**config.mk**
```make
export PLATFORM = ihp-sg13g2
export DESIGN_NAME = dmem_lsu
export DESIGN_NICKNAME = d
export VERILOG_FILES = /design/src/rtl/dmem_lsu.sv
export SDC_FILE = /design/constraint.sdc
export NUM_CORES = 1
export LEC_CHECK = 0
export ABC_AREA = 1
export BUFFER_PORTS_ARGS = -buffer_cell sg13g2_buf_2
export CORE_ASPECT_RATIO = 1.75
export CORE_MARGIN = 22
export CORE_UTILIZATION = 40
export DETAILED_ROUTE_END_ITERATION = 8
export PLACE_DENSITY_LB_ADDON = 0.12
export SLEW_MARGIN = 20
export SYNTH_ARGS = -nofsm -noshare
export SYNTH_HDL_FRONTEND = slang
export SYNTH_SLANG_ARGS = --single-unit
```
**constraint.sdc**
```tcl
create_clock -name clk -period 1.3 [get_ports clk]
set_input_delay 0.13 -clock clk [delete_from_list [all_inputs] [get_ports clk]]
set_output_delay 0.13 -clock clk [all_outputs]
set_load 0.02 [all_outputs]
```
**src/rtl/dmem_lsu.sv**
```systemverilog
// Load/store initiator between the MEM stage and a word-addressed dataMem with
// 1-cycle registered read data. Sub-word stores use read-modify-write. Misaligned,
// out-of-range and illegal-size requests complete with an error and never touch memory.
module dmem_lsu #(
  parameter int unsigned MEM_AW    = 11,
  parameter int unsigned MEM_DEPTH = 2048
) (
  input  logic        clk,
  input  logic        rst,
  input  logic        req_valid,
  output logic        req_ready,
  input  logic        req_write,
  input  logic [1:0]  req_size,
  input  logic        req_signed,
  input  logic [31:0] req_addr,
  input  logic [31:0] req_wdata,
  output logic        resp_valid,
  output logic        resp_err,
  output logic [31:0] resp_rdata,
  output logic [31:0] mem_addr,
  output logic [31:0] mem_wdata,
  input  logic [31:0] mem_rdata,
  output logic        mem_read,
  output logic        mem_write
);

  typedef enum logic [2:0] {
    StIdle, StRd, StRdw, StRmwRd, StRmwMrg, StWr, StErr
  } state_e;

  state_e      state_q, state_d;
  logic [1:0]  size_q, size_d;
  logic        signed_q, signed_d;
  logic [1:0]  lane_q, lane_d;
  logic [15:0] wdata_q, wdata_d;

  logic        resp_valid_d, resp_err_d, mem_read_d, mem_write_d;
  logic [31:0] resp_rdata_d, mem_addr_d, mem_wdata_d;

  logic        req_err;
  logic [7:0]  byte_v;
  logic [15:0] half_v;
  logic [31:0] load_ext;
  logic [31:0] merged;

  assign req_ready = (state_q == StIdle);

  // Reject at accept: misaligned half/word, illegal size, or word index beyond memory.
  always_comb begin
    req_err = 1'b0;
    if (req_size == 2'b11) req_err = 1'b1;
    if (req_size == 2'b01 && req_addr[0]) req_err = 1'b1;
    if (req_size == 2'b10 && req_addr[1:0] != 2'b00) req_err = 1'b1;
    if ({2'b00, req_addr[31:2]} >= MEM_DEPTH) req_err = 1'b1;
  end

  // Lane extraction for loads and lane replacement for sub-word stores.
  always_comb begin
    byte_v   = mem_rdata[{lane_q, 3'b000} +: 8];
    half_v   = mem_rdata[{lane_q[1], 4'b0000} +: 16];
    load_ext = mem_rdata;
    merged   = mem_rdata;
    case (size_q)
      2'b00: begin
        load_ext = {{24{signed_q & byte_v[7]}}, byte_v};
        merged[{lane_q, 3'b000} +: 8] = wdata_q[7:0];
      end
      2'b01: begin
        load_ext = {{16{signed_q & half_v[15]}}, half_v};
        merged[{lane_q[1], 4'b0000} +: 16] = wdata_q;
      end
      default: ;
    endcase
  end

  // Next-state and next registered outputs.
  always_comb begin
    state_d      = state_q;
    size_d       = size_q;
    signed_d     = signed_q;
    lane_d       = lane_q;
    wdata_d      = wdata_q;
    resp_valid_d = 1'b0;
    resp_err_d   = 1'b0;
    resp_rdata_d = 32'h0;
    mem_read_d   = 1'b0;
    mem_write_d  = 1'b0;
    mem_addr_d   = mem_addr;
    mem_wdata_d  = mem_wdata;
    unique case (state_q)
      StIdle: begin
        if (req_valid) begin
          size_d   = req_size;
          signed_d = req_signed;
          lane_d   = req_addr[1:0];
          wdata_d  = req_wdata[15:0];
          if (req_err) begin
            state_d = StErr;
          end else begin
            mem_addr_d = {{(32 - MEM_AW){1'b0}}, req_addr[MEM_AW+1:2]};
            if (req_write && req_size == 2'b10) begin
              mem_write_d = 1'b1;
              mem_wdata_d = req_wdata;
              state_d     = StWr;
            end else if (req_write) begin
              mem_read_d = 1'b1;
              state_d    = StRmwRd;
            end else begin
              mem_read_d = 1'b1;
              state_d    = StRd;
            end
          end
        end
      end
      StRd:    state_d = StRdw;
      StRdw: begin
        resp_valid_d = 1'b1;
        resp_rdata_d = load_ext;
        state_d      = StIdle;
      end
      StRmwRd: state_d = StRmwMrg;
      StRmwMrg: begin
        mem_wdata_d = merged;
        mem_write_d = 1'b1;
        state_d     = StWr;
      end
      StWr: begin
        resp_valid_d = 1'b1;
        state_d      = StIdle;
      end
      StErr: begin
        resp_valid_d = 1'b1;
        resp_err_d   = 1'b1;
        state_d      = StIdle;
      end
      default: state_d = StIdle;
    endcase
  end

  // State and output registers with synchronous reset.
  always_ff @(posedge clk) begin
    if (rst) begin
      state_q    <= StIdle;
      size_q     <= 2'b00;
      signed_q   <= 1'b0;
      lane_q     <= 2'b00;
      wdata_q    <= 16'h0;
      resp_valid <= 1'b0;
      resp_err   <= 1'b0;
      resp_rdata <= 32'h0;
      mem_read   <= 1'b0;
      mem_write  <= 1'b0;
      mem_addr   <= 32'h0;
      mem_wdata  <= 32'h0;
    end else begin
      state_q    <= state_d;
      size_q     <= size_d;
      signed_q   <= signed_d;
      lane_q     <= lane_d;
      wdata_q    <= wdata_d;
      resp_valid <= resp_valid_d;
      resp_err   <= resp_err_d;
      resp_rdata <= resp_rdata_d;
      mem_read   <= mem_read_d;
      mem_write  <= mem_write_d;
      mem_addr   <= mem_addr_d;
      mem_wdata  <= mem_wdata_d;
    end
  end

endmodule

```
**ihp-sg13g2_excerpts/config.mk**
```make
# From ihp-sg13g2/config.mk (excerpt)
# A value set with ?= is a default, which the design's own settings replace.
export DONT_USE_CELLS += \
sg13g2_lgcp_1 \
sg13g2_sighold \
sg13g2_slgcp_1 \
sg13g2_dfrbp_2
export CORE_MARGIN ?= 17.5
export PLACE_DENSITY ?= 0.65
export MIN_ROUTING_LAYER    ?= Metal2
export MAX_ROUTING_LAYER    ?= Metal5
```
**ihp-sg13g2_excerpts/tech.lef**
```lef
# From ihp-sg13g2/lef/sg13g2_tech.lef (excerpt)
LAYER Metal1
  TYPE ROUTING ;
  DIRECTION HORIZONTAL ;
  PITCH 0.42 ;
  WIDTH 0.16 ;
END Metal1
LAYER Metal2
  TYPE ROUTING ;
  DIRECTION VERTICAL ;
  PITCH 0.48 ;
  WIDTH 0.20 ;
END Metal2
LAYER Metal3
  TYPE ROUTING ;
  DIRECTION HORIZONTAL ;
  PITCH 0.42 ;
  WIDTH 0.20 ;
END Metal3
LAYER Metal4
  TYPE ROUTING ;
  DIRECTION VERTICAL ;
  PITCH 0.48 ;
  WIDTH 0.20 ;
END Metal4
LAYER Metal5
  TYPE ROUTING ;
  DIRECTION HORIZONTAL ;
  PITCH 0.42 ;
  WIDTH 0.20 ;
END Metal5
# From ihp-sg13g2/lef/sg13g2_stdcell.lef (excerpt)
SITE CoreSite
  CLASS CORE ;
  SIZE 0.48 BY 3.78 ;
END CoreSite
```
**ihp-sg13g2_excerpts/setRC.tcl**
```tcl
# From ihp-sg13g2/setRC.tcl (excerpt)
# kohm/um and pF/um, for estimates until the routed wires are extracted.
set_layer_rc -layer Metal2 -resistance 2.53519E-03 -capacitance 1.69121E-04
set_layer_rc -layer Metal3 -resistance 1.54329E-03 -capacitance 1.82832E-04
set_layer_rc -layer Metal4 -resistance 6.31424E-04 -capacitance 1.66454E-04
set_layer_rc -layer Metal5 -resistance 6.84051E-04 -capacitance 8.57431E-05
set_wire_rc -signal -resistance 2.07259E-03 -capacitance 1.73072E-04
set_wire_rc -clock -resistance 2.48603E-03 -capacitance 1.44812E-04
```
**ihp-sg13g2_excerpts/cells.lib**
```liberty
/* Excerpt of the cell library that the flow read, with its values unchanged. Cells: for some kinds
   of gate, the type with the most total area after synthesis (run 1). Some cells of the worst setup
   path after layout (run 1) are included. Delay tables are given for some arcs of that path, cut to
   the rows and columns near its slews and loads. Everything else is left out. */
/* ihp-sg13g2/lib/sg13g2_stdcell_typ_1p20V_25C.lib */
library (sg13g2_stdcell_typ_1p20V_25C) {
  delay_model : table_lookup;
  capacitive_load_unit (1,pf);
  leakage_power_unit : "1pW";
  time_unit : "1ns";
  voltage_unit : "1V";
  nom_temperature : 25;
  nom_voltage : 1.2;
  operating_conditions (sg13g2_stdcell_typ_1p20V_25C) {
    process : 1;
    temperature : 25;
    voltage : 1.2;
  }
  lu_table_template (TIMING_DELAY_7x7ds1) {
    variable_1 : input_net_transition;
    variable_2 : total_output_net_capacitance;
  }
  cell (sg13g2_a21oi_1) {
    area : 9.072;
    cell_leakage_power : 114.477;
    pin (Y) {
      direction : "output";
      function : "!((A1*A2)+B1)";
      max_capacitance : 0.3;
    }
    pin (A1) {
      direction : "input";
      capacitance : 0.00301392;
      rise_capacitance : 0.00298592;
      fall_capacitance : 0.00304192;
    }
    pin (A2) {
      direction : "input";
      capacitance : 0.00304949;
      rise_capacitance : 0.00309582;
      fall_capacitance : 0.00300316;
    }
    pin (B1) {
      direction : "input";
      capacitance : 0.00287829;
      rise_capacitance : 0.0029488;
      fall_capacitance : 0.00280779;
    }
  }
  cell (sg13g2_buf_2) {
    area : 9.072;
    pin (X) {
      direction : "output";
      function : "A";
      max_capacitance : 0.6;
      timing () {
        related_pin : "A";
        timing_sense : positive_unate;
        timing_type : combinational;
        cell_rise (TIMING_DELAY_7x7ds1) {
          index_1 ("0.0186, 0.0966, 0.174");
          index_2 ("0.001, 0.0468, 0.078");
          values ( \
            "0.0560683, 0.126202, 0.169967", \
            "0.0935084, 0.164723, 0.20844", \
            "0.117733, 0.190429, 0.234213" \
          );
        }
      }
    }
    pin (A) {
      direction : "input";
      capacitance : 0.00261926;
      rise_capacitance : 0.002663;
      fall_capacitance : 0.00257552;
    }
  }
  cell (sg13g2_buf_8) {
    area : 23.5872;
    pin (X) {
      direction : "output";
      function : "A";
      max_capacitance : 2.4;
      timing () {
        related_pin : "A";
        timing_sense : positive_unate;
        timing_type : combinational;
        cell_rise (TIMING_DELAY_7x7ds1) {
          index_1 ("0.0186, 0.0966, 0.174");
          index_2 ("0.001, 0.1872");
          values ( \
            "0.0558704, 0.128711", \
            "0.0936785, 0.167695", \
            "0.118276, 0.194256" \
          );
        }
      }
    }
    pin (A) {
      direction : "input";
      capacitance : 0.00856578;
      rise_capacitance : 0.00870885;
      fall_capacitance : 0.00842272;
    }
  }
  cell (sg13g2_dfrbpq_1) {
    area : 48.9888;
    cell_leakage_power : 510.516;
    pin (Q) {
      direction : "output";
      function : "IQ";
      max_capacitance : 0.3;
      timing () {
        related_pin : "CLK";
        timing_sense : non_unate;
        timing_type : rising_edge;
        cell_fall (TIMING_DELAY_7x7ds1) {
          index_1 ("0.0186, 0.0966, 0.174");
          index_2 ("0.001, 0.0234");
          values ( \
            "0.154285, 0.209118", \
            "0.191894, 0.246853", \
            "0.217177, 0.272107" \
          );
        }
      }
    }
    pin (CLK) {
      direction : "input";
      capacitance : 0.00276968;
      rise_capacitance : 0.00296935;
      fall_capacitance : 0.00253673;
    }
    pin (D) {
      direction : "input";
      capacitance : 0.00141962;
      rise_capacitance : 0.00140953;
      fall_capacitance : 0.00142972;
    }
    pin (RESET_B) {
      direction : "input";
      capacitance : 0.00508666;
      rise_capacitance : 0.00509659;
      fall_capacitance : 0.00507838;
    }
    ff (IQ,IQN) {
      clear : "RESET_B'";
      clocked_on : "CLK";
      next_state : "D";
    }
  }
  cell (sg13g2_inv_2) {
    area : 7.2576;
    pin (Y) {
      direction : "output";
      function : "!(A)";
      max_capacitance : 0.6;
      timing () {
        related_pin : "A";
        timing_sense : negative_unate;
        timing_type : combinational;
        cell_fall (TIMING_DELAY_7x7ds1) {
          index_1 ("0.0186, 0.0966, 0.174");
          index_2 ("0.001, 0.0468");
          values ( \
            "0.0173028, 0.0716669", \
            "0.0342181, 0.117249", \
            "0.0429622, 0.15119" \
          );
        }
      }
    }
    pin (A) {
      direction : "input";
      capacitance : 0.00567488;
      rise_capacitance : 0.0057764;
      fall_capacitance : 0.00557335;
    }
  }
  cell (sg13g2_nand2_1) {
    area : 7.2576;
    cell_leakage_power : 81.2456;
    pin (Y) {
      direction : "output";
      function : "!(A*B)";
      max_capacitance : 0.3;
      timing () {
        related_pin : "A";
        timing_sense : negative_unate;
        timing_type : combinational;
        cell_fall (TIMING_DELAY_7x7ds1) {
          index_1 ("0.0186, 0.0966, 0.174");
          index_2 ("0.001, 0.0234");
          values ( \
            "0.0301493, 0.124142", \
            "0.0529312, 0.165599", \
            "0.0657727, 0.201198" \
          );
        }
      }
    }
    pin (A) {
      direction : "input";
      capacitance : 0.00288593;
      rise_capacitance : 0.00292764;
      fall_capacitance : 0.00284422;
    }
    pin (B) {
      direction : "input";
      capacitance : 0.00297812;
      rise_capacitance : 0.00309603;
      fall_capacitance : 0.0028602;
    }
  }
  cell (sg13g2_nand2_2) {
    area : 10.8864;
    pin (Y) {
      direction : "output";
      function : "!(A*B)";
      max_capacitance : 0.6;
      timing () {
        related_pin : "A";
        timing_sense : negative_unate;
        timing_type : combinational;
        cell_rise (TIMING_DELAY_7x7ds1) {
          index_1 ("0.0186, 0.0966");
          index_2 ("0.001, 0.0468, 0.078");
          values ( \
            "0.0204448, 0.0866931, 0.130066", \
            "0.0389719, 0.129352, 0.17423" \
          );
        }
      }
    }
    pin (A) {
      direction : "input";
      capacitance : 0.00559162;
      rise_capacitance : 0.00568422;
      fall_capacitance : 0.00549903;
    }
    pin (B) {
      direction : "input";
      capacitance : 0.00571313;
      rise_capacitance : 0.00595231;
      fall_capacitance : 0.00547395;
    }
  }
  cell (sg13g2_nor2_2) {
    area : 10.8864;
    pin (Y) {
      direction : "output";
      function : "!(A+B)";
      max_capacitance : 0.3;
      timing () {
        related_pin : "A";
        timing_sense : negative_unate;
        timing_type : combinational;
        cell_rise (TIMING_DELAY_7x7ds1) {
          index_1 ("0.0186, 0.0966");
          index_2 ("0.001, 0.0234");
          values ( \
            "0.0393946, 0.106203", \
            "0.0627281, 0.136898" \
          );
        }
      }
    }
    pin (A) {
      direction : "input";
      capacitance : 0.00580332;
      rise_capacitance : 0.0057576;
      fall_capacitance : 0.00584904;
    }
    pin (B) {
      direction : "input";
      capacitance : 0.00560432;
      rise_capacitance : 0.00575112;
      fall_capacitance : 0.00545751;
    }
  }
  cell (sg13g2_o21ai_1) {
    area : 9.072;
    cell_leakage_power : 126.64;
    pin (Y) {
      direction : "output";
      function : "!((A1+A2)*B1)";
      max_capacitance : 0.3;
    }
    pin (A1) {
      direction : "input";
      capacitance : 0.00337155;
      rise_capacitance : 0.00346418;
      fall_capacitance : 0.00327892;
    }
    pin (A2) {
      direction : "input";
      capacitance : 0.0033406;
      rise_capacitance : 0.00352754;
      fall_capacitance : 0.00315366;
    }
    pin (B1) {
      direction : "input";
      capacitance : 0.00320963;
      rise_capacitance : 0.00329962;
      fall_capacitance : 0.00311964;
    }
  }
}
```
Use of the excerpt's cells after synthesis (run 1)
Cells by type: dfrbpq_1 (number 103, area 5045.8 µm²); nand2_1 (number 204, area 1480.6 µm²); a21oi_1 (number 109, area 988.8 µm²); o21ai_1 (number 89, area 807.4 µm²); buf_2 (number 16, area 145.2 µm²); buf_8 (number 5, area 117.9 µm²); nor2_2 (number 6, area 65.3 µm²); nand2_2 (number 3, area 32.7 µm²); inv_2 (number 4, area 29.0 µm²); other types (17) (number 386, area 3042.2 µm²); total (number 925, area 11755.0 µm²).

Cell delays on the worst setup path of the routed design (run 1)
Loads are pin plus wire capacitance. Wire resistance can move a delay away from a plain table lookup.

Path kind: register -> register. Launch clock arrival: 0.2967 ns.

Arcs: dfrbpq_1 (timing arc CLK -> Q, transitions rise -> fall, input wire delay 0.0000 ns, input transition 0.0311 ns, fanout 2, output load 0.0090 pF, arc delay 0.1800 ns); nor2_2 (timing arc A -> Y, transitions fall -> rise, input wire delay 0.0000 ns, input transition 0.0365 ns, fanout 2, output load 0.0080 pF, arc delay 0.0661 ns); buf_2 (timing arc A -> X, transitions rise -> rise, input wire delay 0.0000 ns, input transition 0.0509 ns, fanout 2, output load 0.0102 pF, arc delay 0.0857 ns); inv_2 (timing arc A -> Y, transitions rise -> fall, input wire delay 0.0001 ns, input transition 0.0329 ns, fanout 2, output load 0.0114 pF, arc delay 0.0338 ns); nor2_2 (timing arc A -> Y, transitions fall -> rise, input wire delay 0.0001 ns, input transition 0.0250 ns, fanout 3, output load 0.0155 pF, arc delay 0.0849 ns); inv_2 (timing arc A -> Y, transitions rise -> fall, input wire delay 0.0002 ns, input transition 0.0884 ns, fanout 2, output load 0.0100 pF, arc delay 0.0481 ns); nor2_2 (timing arc A -> Y, transitions fall -> rise, input wire delay 0.0001 ns, input transition 0.0321 ns, fanout 3, output load 0.0142 pF, arc delay 0.0836 ns); nand3_1 (timing arc C -> Y, transitions rise -> fall, input wire delay 0.0001 ns, input transition 0.0759 ns, fanout 1, output load 0.0051 pF, arc delay 0.1014 ns); buf_4 (timing arc A -> X, transitions fall -> fall, input wire delay 0.0001 ns, input transition 0.0801 ns, fanout 3, output load 0.0316 pF, arc delay 0.1129 ns); nand2_2 (timing arc A -> Y, transitions fall -> rise, input wire delay 0.0012 ns, input transition 0.0392 ns, fanout 5, output load 0.0307 pF, arc delay 0.0723 ns); buf_8 (timing arc A -> X, transitions rise -> rise, input wire delay 0.0003 ns, input transition 0.0821 ns, fanout 7, output load 0.0712 pF, arc delay 0.1133 ns); buf_1 (timing arc A -> X, transitions rise -> rise, input wire delay 0.0007 ns, input transition 0.0492 ns, fanout 1, output load 0.0046 pF, arc delay 0.0732 ns); nand2_1 (timing arc A -> Y, transitions rise -> fall, input wire delay 0.0000 ns, input transition 0.0291 ns, fanout 1, output load 0.0050 pF, arc delay 0.0505 ns); nor2b_1 (timing arc B_N -> Y, transitions fall -> fall, input wire delay 0.0000 ns, input transition 0.0550 ns, fanout 1, output load 0.0022 pF, arc delay 0.0775 ns).

Arrival: 1.4834 ns. Data required time: 1.4910 ns. Path slack: 0.0075 ns.

==> run metrics, run 1 <==
most frequent cells in the layout 212 x buf_2, 193 x nand2_1, 117 x inv_1; Worst Path Arrival 1.48 ns; xor and xnor area share after synthesis 0; n_diodes 0; failing checks max-fanout violations; worst path required time 1.49 ns; grt total ovfl 0; hold path cells 3; Pre-antenna DRT Iters 4; Num CTS Buffers 17; Synth Warn # 1; cell family with most CP delay simple AND/OR/NAND/NOR gates; Critical Path Stages 13; crit path launch type flip-flop; crit path kind flip-flop to flip-flop; clk_skew 0.0137 ns; Worst Path Buf+Inv 6; Well Taps 0; outcome finished with violations; Pins Over Slew Limit 0; num rows 59; Reg clk slew, reported paths 0.03 ns; Cell Area, Placed 0.0150 mm2; Synth Instances 925; Max Root-Sink Buffers 2; Power Density 735 mW/mm2; Final Setup Violations 0; Die Y 271 um; unrepaired setup endpoints after global routing yes; Worst Tran Pin Value 0.219 ns; Peak Freq 0.774 GHz; gr usage total 0.0982; CP max stage delay 0.18 ns; Final Hold Viols 0; DRT Wirelength 34800 um; initial antenna violation count 0; drc violations 0; leading cell type in the layout, fill and taps excluded buf_2; Tot Pwr 12.0 mW; Iter 0 DRT Violations 494; vias per cell 5.39; post-synthesis simple-gate area fraction 0.270; Detail Placement HPWL 29100 um; Max stage delay cell, worst path dfrbpq_1; IO Port Bufs 182; Syn Std Cell Area 0.0118 mm2; R2R depth 13; Avg WL per Cell 25.8 um; worst path cell trace nor2_2 > buf_2 > inv_2 > nor2_2 > inv_2 > nor2_2 > nand3_1 > buf_4 > nand2_2 > buf_8 > buf_1 > nand2_1 > nor2b_1; Tcrit/Tclk final 0.994; Initial Util 0.408; IO Pins 204; Layout Area Growth over Synthesis 38.7%; Layout Cells excl Fill 1352; total core area 0.0288 mm2; CP dominant cell by count nor2_2; pin count of the biggest net entering global routing 17; remaining antenna violation count after routing 0; RD Place Congestion 0.594; hold_ws 0.0156 ns; worst-path fanout max 7; LEAKAGE 849 nW; TritonCTS clock tree done; count of different cell masters after synthesis 26; Detail Route Metal4 WL 2240 um; max-fanout violation count 1; min Tclk post-route 1.29 ns; Tightest Hold Check Type primary input to flip-flop; H-tree Lvls 4; routed wl Metal3 15400 um; post-synthesis sequential area ratio 0.429; Peak supply drop 14.9 mV; Compound-Gate Fraction of Synth Area 0.180; max_slew headroom 0.913; post-route design area 0.0163 mm2; Sink Count 103; CP Capture Type flip-flop; max cap viols 0; register bit count reported by yosys 103; clock root cell buf_8; Total Nets Final 1448; Worst-Skew Late Latency 0.31 ns; die width 174 um; post-synthesis mux area share 0; share of layout cells above drive strength 1 0.232; via count 7293; Post-Place Cells 1309; largest family of logic cells by synthesized area simple AND/OR/NAND/NOR gates; die area 0.0470 mm2; average size of a mapped cell 12.7 um2; first-pass GRT wire length 50400 um; Metal2 Wirelength 17200 um; number of global-route vias before repair 7154
stage by stage:
stage	utilization	setup TNS, ns	setup slack [ns]
floorplan	-	0	0.0831
global placement	0.521	-0.0255	-0.0205
detailed placement	0.521	-0.393	-0.0414
CTS	0.552	0	0.00323
global route	0.566	-0.325	-0.0360
finish	0.566	0	0.00753
routing by layer:
metal,global-route usage,vias to the layer above,part of all wire
Metal3,0.150,251,0.44
Metal2,0.248,3265,0.49
Metal5,0,-,0
Metal4,0.00777,0,0.064
Metal1,-,3777,-
cell families after synthesis:
logic type / Yosys count
AOI/OAI and AO/OA: 224
buffers and inverters: 196
DFF: 103
other: 2
and+or+nand+nor: 400
where the power goes:
part,internal (mW),total [mW],switching [mW]
logic,1.64,3.96,2.32
registers,4.98,5.18,0.207
clock network,1.86,2.84,0.972
total,8.48,12.0,3.50
worst min-delay path, delay by kind of cell:
family / cells / cell delay, ns
compound gates: 1 / 0.05
buf+inv: 2 / 0.10
cells in the mapped netlist:
cell,instances,area share
a22oi_1,14,0.013
inv_1,111,0.051
nand2_2,3,0.0028
a221oi_1,10,0.012
nand2b_1,17,0.013
o21ai_1,89,0.069
buf_1,51,0.031
buf_2,16,0.012
nand3_1,54,0.042
nor2_1,64,0.040
nand4_1,6,0.0056
a21oi_2,1,0.0012
buf_8,5,0.010
nor2b_1,28,0.022
nor3_1,12,0.0093
nor2_2,6,0.0056
nor4_1,4,0.0037
buf_4,9,0.011
tielo,1,0.00062
and2_1,2,0.0015
a21oi_1,109,0.084
a21o_1,1,0.0011
nand2_1,204,0.13
tiehi,1,0.00062
inv_2,4,0.0025
dfrbpq_1,103,0.43
flip-flops by register name (all words and copies together), names as in the netlist:
name        count
lane_q          2
mem_addr       11
mem_read        1
mem_wdata      32
mem_write       1
resp_err        1
resp_rdata     32
resp_valid      1
signed_q        1
size_q          2
state_q         3
wdata_q        16
path summary, 6_finish.rpt:
| check | from | end | slack (ns) |
|---|---|---|---|
| max reg2reg | state_q[0] | mem_wdata[9] | 0.008 |
| max | state_q[0] | mem_wdata[9] | 0.008 |
| min | req_wdata[4] | wdata_q[4] | 0.02 |
| min reg2reg | mem_addr[1] | mem_addr[1] | 0.29 |
repair_timing:
action / CTS / global route
endpoints found under the hold margin: 4 / 3
setup buffers: 1 / 9
pin swaps: 1 / 8
gates resized for setup: 4 / 58
hold buffers: 4 / 3
setup endpoints to repair: 12 / 72
final cells by class:
class	count	area (um2)
Timing Repair Buffer	360	3550
Fill cell	1784	12500
Clock buffer	17	749
Tie cell	124	900
Sequential cell	103	5050
Clock inverter	9	49.0
Multi-Input combinational cell	624	5370
Inverter	115	639
No activity file was read; power rests on OpenSTA's default activity.
==> inputs of run 2 (changes only) <==
--- a/config.mk
+++ b/config.mk
@@ -8,3 +8,3 @@
 export ABC_AREA = 1
-export BUFFER_PORTS_ARGS = -buffer_cell sg13g2_buf_2
+export ABC_CLOCK_PERIOD_IN_PS = 1300
 export CORE_ASPECT_RATIO = 1.75
@@ -13,2 +13,3 @@
 export DETAILED_ROUTE_END_ITERATION = 8
+export DONT_BUFFER_PORTS = 1
 export PLACE_DENSITY_LB_ADDON = 0.12
==> constraint.sdc (replaced) <==
create_clock -name clk -period 1.3 [get_ports clk]
set_input_delay 0.195 -clock clk [delete_from_list [all_inputs] [get_ports clk]]
set_output_delay 0.195 -clock clk [all_outputs]
set_load 0.02 [all_outputs]
==> run 2 against run 1 <==
- the flow still finishes with violations (max-fanout violations)
- flip-flop and latch count stayed put
- register-to-register slack improved by 0.05 ns
- combinational power down 10%
- first-iteration DRC count shrank 16%
- critical path depth down 2
- clock-buffer cell count stayed put
- highest routed layer unchanged
==> run metrics, run 2 (synthesis gave the netlist of run 1 again) <==
n_diodes 0 (unchanged); die area 0.0470 mm2 (unchanged); drc violations 0 (unchanged); max cap viols 0 (unchanged); crit path kind flip-flop to flip-flop; Peak Freq 0.806 GHz (+4.1%); hold path cells 2 (-1); remaining antenna violation count after routing 0 (unchanged); Worst Hold Path EP wdata_q[14]; R2R depth 11 (-2); clock power share 0.241 (+0.004); Final Hold Viols 0 (unchanged); post-route design area 0.0153 mm2 (-6.4%); H-tree Lvls 4 (unchanged); FF-to-FF setup slack 0.06 ns (+0.05 ns); CP Capture Type flip-flop; most frequent cells in the layout 196 x nand2_1, 114 x inv_1, 107 x a21oi_1; Detail Placement HPWL 28400 um (-2.4%); via count 6909 (-5.3%); Worst Path Arrival 1.42 ns (-0.06 ns); Tcrit/Tclk final 0.955 (-0.0392); hold path startpoint req_wdata[14]; Logic pwr share 0.300 (-0.031); gr usage total 0.0976 (-0.000565); Layout Area Growth over Synthesis 29.8%; Num CTS Buffers 17 (unchanged); outcome finished with violations; die width 174 um (unchanged); Peak supply drop 14.8 mV (-0.82%); P_int 8.39 mW (-0.97%); hold_ws 0.0238 ns (+0.00819 ns); pin count of the biggest net entering global routing 17 (unchanged); initial antenna violation count 0 (unchanged); Max Root-Sink Buffers 2 (unchanged); max-fanout violation count 1 (unchanged); worst-path fanout max 6 (-1); Sw Share 0.292 (about the same); Initial Util 0.408 (unchanged); unrepaired setup endpoints after global routing yes; Avg WL per Cell 28.9 um (+12%); post-layout util 0.530 (-0.0363); Cell Area, Placed 0.0135 mm2 (-10%); crit path launch type flip-flop; PnR worst setup slack 0.0585 ns (+0.0510 ns); Worst R2R End mem_wdata[1]; failing checks max-fanout violations; fillers 1771 (-0.73%); Reg power frac 0.459 (+0.026); clock root cell buf_8; Tot Pwr 11.9 mW (-0.94%); min Tclk post-route 1.24 ns (-0.0510 ns); Worst Tran Pin Value 0.222 ns (+0.00372 ns); Reg clk slew, reported paths 0.03 ns (about the same); LEAKAGE 914 nW (+7.6%); DRT Wirelength 34500 um (-0.79%); switching power 3.47 mW (-0.87%); Power Density 777 mW/mm2 (+5.8%); largest registers mem_wdata: 32 flops, resp_rdata: 32 flops, wdata_q: 16 flops; vias per cell 5.78 (+7.1%); number of global-route vias before repair 6612 (-7.6%); leading cell type in the layout, fill and taps excluded nand2_1; Setup WS pre-CTS -0.158 ns (-0.116 ns); Total Nets Final 1292 (-11%); TritonCTS clock tree done; Pre-antenna DRT Iters 4 (unchanged); share of layout cells above drive strength 1 0.126 (-0.105); total core area 0.0288 mm2 (unchanged); Layout Cells excl Fill 1196 (-12%); IO Port Bufs 0 (-100%); total negative slack 0 ns (unchanged); RD Place Congestion 0.578 (-2.7%); Tightest Hold Check Type primary input to flip-flop; Iter 0 DRT Violations 413 (-16%); Well Taps 0 (unchanged); Pins Over Slew Limit 0 (unchanged); Final Setup Violations 0 (unchanged); grt total ovfl 0 (unchanged); worst path required time 1.48 ns (about the same); max_slew headroom 0.911 (-0.00148); Worst-Skew Late Latency 0.30 ns (about the same); Sink Count 103 (unchanged); Post-Place Cells 1132 (-14%); clk_skew 0.00756 ns (-0.00615 ns); Die Y 271 um (unchanged); first-pass GRT wire length 49400 um (-2.0%); RR Startpoint lane_q[1]; IO Pins 204 (unchanged); num rows 59 (unchanged)
run 2: cell types whose count changed in the layout (fill, tap and decap cells not counted), moves of 3 or more:
cell / before / now
buf_1: 97 / 93
inv_1: 117 / 114
nand2_2: 14 / 11
nand2_1: 193 / 196
buf_2: 212 / 31
dlygate4sd3_1: 7 / 25
nor3_1: 12 / 7
buf_8: 16 / 29
nor3_2: 0 / 5
inv_2: 7 / 10
run 2: worst max path at each step:
stage                      start             to  slack [ns]
finish                 lane_q[1]   mem_wdata[1]        0.06
global route           lane_q[1]   mem_wdata[1]       -0.08
CTS                    size_q[1]  mem_wdata[25]       0.008
detailed placement    state_q[0]  mem_wdata[22]       -0.16
global placement    req_addr[24]  mem_wdata[19]       -0.01
floorplan             state_q[1]  mem_wdata[30]        0.08
run 2: area by class of cell:
cell class              count  area, um2  area share
flip-flops and latches    103       5060       0.331
repair buffers            204       2450       0.160
clock inverters             9       49.0     0.00321
tie cells                 124        900      0.0590
clock buffers              17        749      0.0491
multi-input cells         624       5410       0.355
inverters                 115        644      0.0422
run 2: worst max-delay path: stages (launching register included):
cell      delay, ns
dfrbpq_2       0.22
buf_2          0.10
nor2_2         0.09
buf_2          0.12
inv_2          0.08
buf_1          0.09
nor2_1         0.08
nor3_2         0.05
nor4_2         0.13
nor2_2         0.06
o21ai_1        0.05
nor2_1         0.05
run 2: what timing repair did:
action                                  in CTS  in global routing
endpoints found under the setup margin      33                 56
endpoints found under the hold margin       12                 15
pin swaps                                    1                 22
setup buffers                                2                 11
resized for setup                            7                 79
hold buffers                                10                 15
run 2: power by group through the flow:
stage / sequential [mW] / clock [mW] / combinational (mW)
floorplan: 5.34 / 0 / 1.98
global placement: 5.49 / 0 / 3.10
detailed placement: 5.49 / 0 / 3.12
CTS: 5.45 / 2.91 / 3.19
global route: 5.50 / 3.05 / 3.91
finish: 5.44 / 2.86 / 3.56
run 2: routing by layer:
metal	GRT usage	vias up	wire length [um]
Metal5	0	-	0
Metal2	0.241	3170	16600
Metal1	-	3467	-
Metal4	0.00592	0	2240
Metal3	0.154	272	15700
==> inputs of run 3 (changes only) <==
- MAX_ROUTING_LAYER: unset -> Metal4
==> run 3 against run 2 <==
- hold slack worse by 0.0047 ns
- wire length grew 0.41%
- clock-buffer cell count unchanged
- critical path type unchanged
- clock power hardly changed
- maximum frequency rose by 1.3%
- cell area increased by 0.21%
- the flow still finishes with violations (max-fanout violations)
- worst setup slack better by 0.016 ns
- die area is the same
- global-route usage up 3.8 points
- cell count grew 0.17%
- largest power group unchanged
- critical path depth unchanged
==> run metrics, run 3 (synthesis gave the netlist of run 1 again) <==
Peak supply drop 15.7 mV (+5.9%); Peak Freq 0.816 GHz (+1.3%); post-route design area 0.0153 mm2 (+0.21%); Crit. Startpoint lane_q[1]; vias per cell 5.81 (+0.63%); Tot Pwr 11.9 mW (+0.31%); Die Y 271 um (unchanged); TritonCTS clock tree done; Iter 0 DRT Violations 419 (+1.5%); grt total ovfl 0 (unchanged); worst-path fanout max 6 (unchanged); Tcrit/Tclk final 0.943 (-0.0124); Total Nets Final 1294 (+0.15%); min Tclk post-route 1.23 ns (-0.0161 ns); gr usage total 0.136 (+0.0383); largest registers mem_wdata: 32 flops, resp_rdata: 32 flops, wdata_q: 16 flops; Tightest Hold Check Type primary input to flip-flop; failing checks max-fanout violations; crit path launch type flip-flop; Post-Place Cells 1132 (unchanged); Pre-antenna DRT Iters 4 (unchanged); LEAKAGE 914 nW (about the same); IO Pins 204 (unchanged); leading cell type in the layout, fill and taps excluded nand2_1; Avg WL per Cell 29.0 um (+0.25%); Pins Over Slew Limit 0 (unchanged); Final Hold Viols 0 (unchanged); most frequent cells in the layout 196 x nand2_1, 114 x inv_1, 104 x a21oi_1; worst path required time 1.48 ns (about the same); Layout Area Growth over Synthesis 30.1%; IO Port Bufs 0 (unchanged); n_diodes 0 (unchanged); max cap viols 0 (unchanged); clk_skew 0.00812 ns (+0.000565 ns); Initial Util 0.408 (unchanged); pin count of the biggest net entering global routing 17 (unchanged); Layout Cells excl Fill 1198 (+0.17%); Num CTS Buffers 17 (unchanged); drc violations 0 (unchanged); FF-to-FF setup slack 0.07 ns (+0.02 ns); clock root cell buf_8; RR Startpoint lane_q[1]; Max Root-Sink Buffers 2 (unchanged); share of layout cells above drive strength 1 0.128 (+0.00146); hold_ws 0.0191 ns (-0.00466 ns); die area 0.0470 mm2 (unchanged); number of global-route vias before repair 6648 (+0.54%); Worst-Skew Late Latency 0.30 ns (about the same); Detail Placement HPWL 28400 um (unchanged); first-pass GRT wire length 49500 um (+0.10%); DRT Wirelength 34700 um (+0.41%); max-fanout violation count 1 (unchanged); remaining antenna violation count after routing 0 (unchanged); die width 174 um (unchanged); RD Place Congestion 0.723 (+25%); max_slew headroom 0.909 (-0.00209); Cell Area, Placed 0.0135 mm2 (unchanged); Worst Tran Pin Value 0.228 ns (+0.00523 ns); Worst Path Arrival 1.41 ns (about the same); outcome finished with violations; fillers 1760 (-0.62%); Final Setup Violations 0 (unchanged); hold path startpoint req_wdata[14]; Well Taps 0 (unchanged); Reg clk slew, reported paths 0.03 ns (about the same); Power Density 778 mW/mm2 (about the same); H-tree Lvls 4 (unchanged); via count 6964 (+0.80%); CP Capture Type flip-flop; total core area 0.0288 mm2 (unchanged); unrepaired setup endpoints after global routing yes; Sink Count 103 (unchanged); num rows 59 (unchanged); crit path kind flip-flop to flip-flop; initial antenna violation count 0 (unchanged)
==> run 3: changes by cell type in the layout (fill, tap and decap cells not counted) <==
cell | before | now
buf_2 | 31 | 30
inv_2 | 10 | 9
buf_1 | 93 | 96
a21oi_1 | 107 | 104
inv_4 | 0 | 1
a21oi_2 | 3 | 6
==> run 3: layer usage <==
layer   wire length [um]  track usage  up-vias
Metal3             15700        0.154      261
Metal1                 -            -     3469
Metal4              1950      0.00592        0
Metal2             17000        0.241     3234
Metal5                 0            -        -
==> run 3: what timing repair did <==
item                                    4_1_cts  5_1_grt
resized for setup                             7       82
pin swaps                                     1       23
hold endpoints to repair                     12       15
hold buffers                                 10       15
cloned                                        0        0
setup buffers                                 2       13
endpoints found under the setup margin       33       56
==> run 3: report_power, final <==
| group | total [mW] | internal, mW | switching, mW |
|---|---|---|---|
| Clock | 2.87 | 1.86 | 1.00 |
| Sequential | 5.44 | 4.98 | 0.463 |
| Combinational | 3.59 | 1.55 | 2.03 |
==> run 3: worst paths after layout <==
check                                    end  cells after the start
worst max-delay path            mem_wdata[6]                     11
worst max register to register  mem_wdata[6]                     11
worst min register to register    wdata_q[2]                      2
worst min-delay path             wdata_q[14]                      2
==> run 3: cell type report <==
class                           count  area [um2]  area share
Multi-Input combinational cell    624        5430       0.355
Clock inverter                      9        49.0     0.00320
Sequential cell                   103        5060       0.331
Inverter                          115         648      0.0424
Clock buffer                       17         749      0.0490
Timing Repair Buffer              206        2460       0.161
Tie cell                          124         900      0.0589
==> run 3: worst max-delay path, cell delays in order, from the launching register on <==
cell and delay (ns):
dfrbpq_2 0.22, buf_8 0.09, nor2_2 0.09, buf_2 0.13, buf_8 0.08, buf_2 0.08
a21oi_1 0.06, nand2_1 0.05, nand4_1 0.11, nand2_1 0.06, nand2_1 0.05, nor2b_1 0.07
==> run 3: per-stage QoR <==
step                       TNS, ns  setup slack (ns)   util
after CTS                        0           0.00822  0.504
after global placement    -0.00963          -0.00963  0.469
after global routing        -0.810           -0.0553  0.531
after detailed placement     -4.01            -0.158  0.469
final                            0            0.0747  0.531
after floorplan                  0            0.0831      -
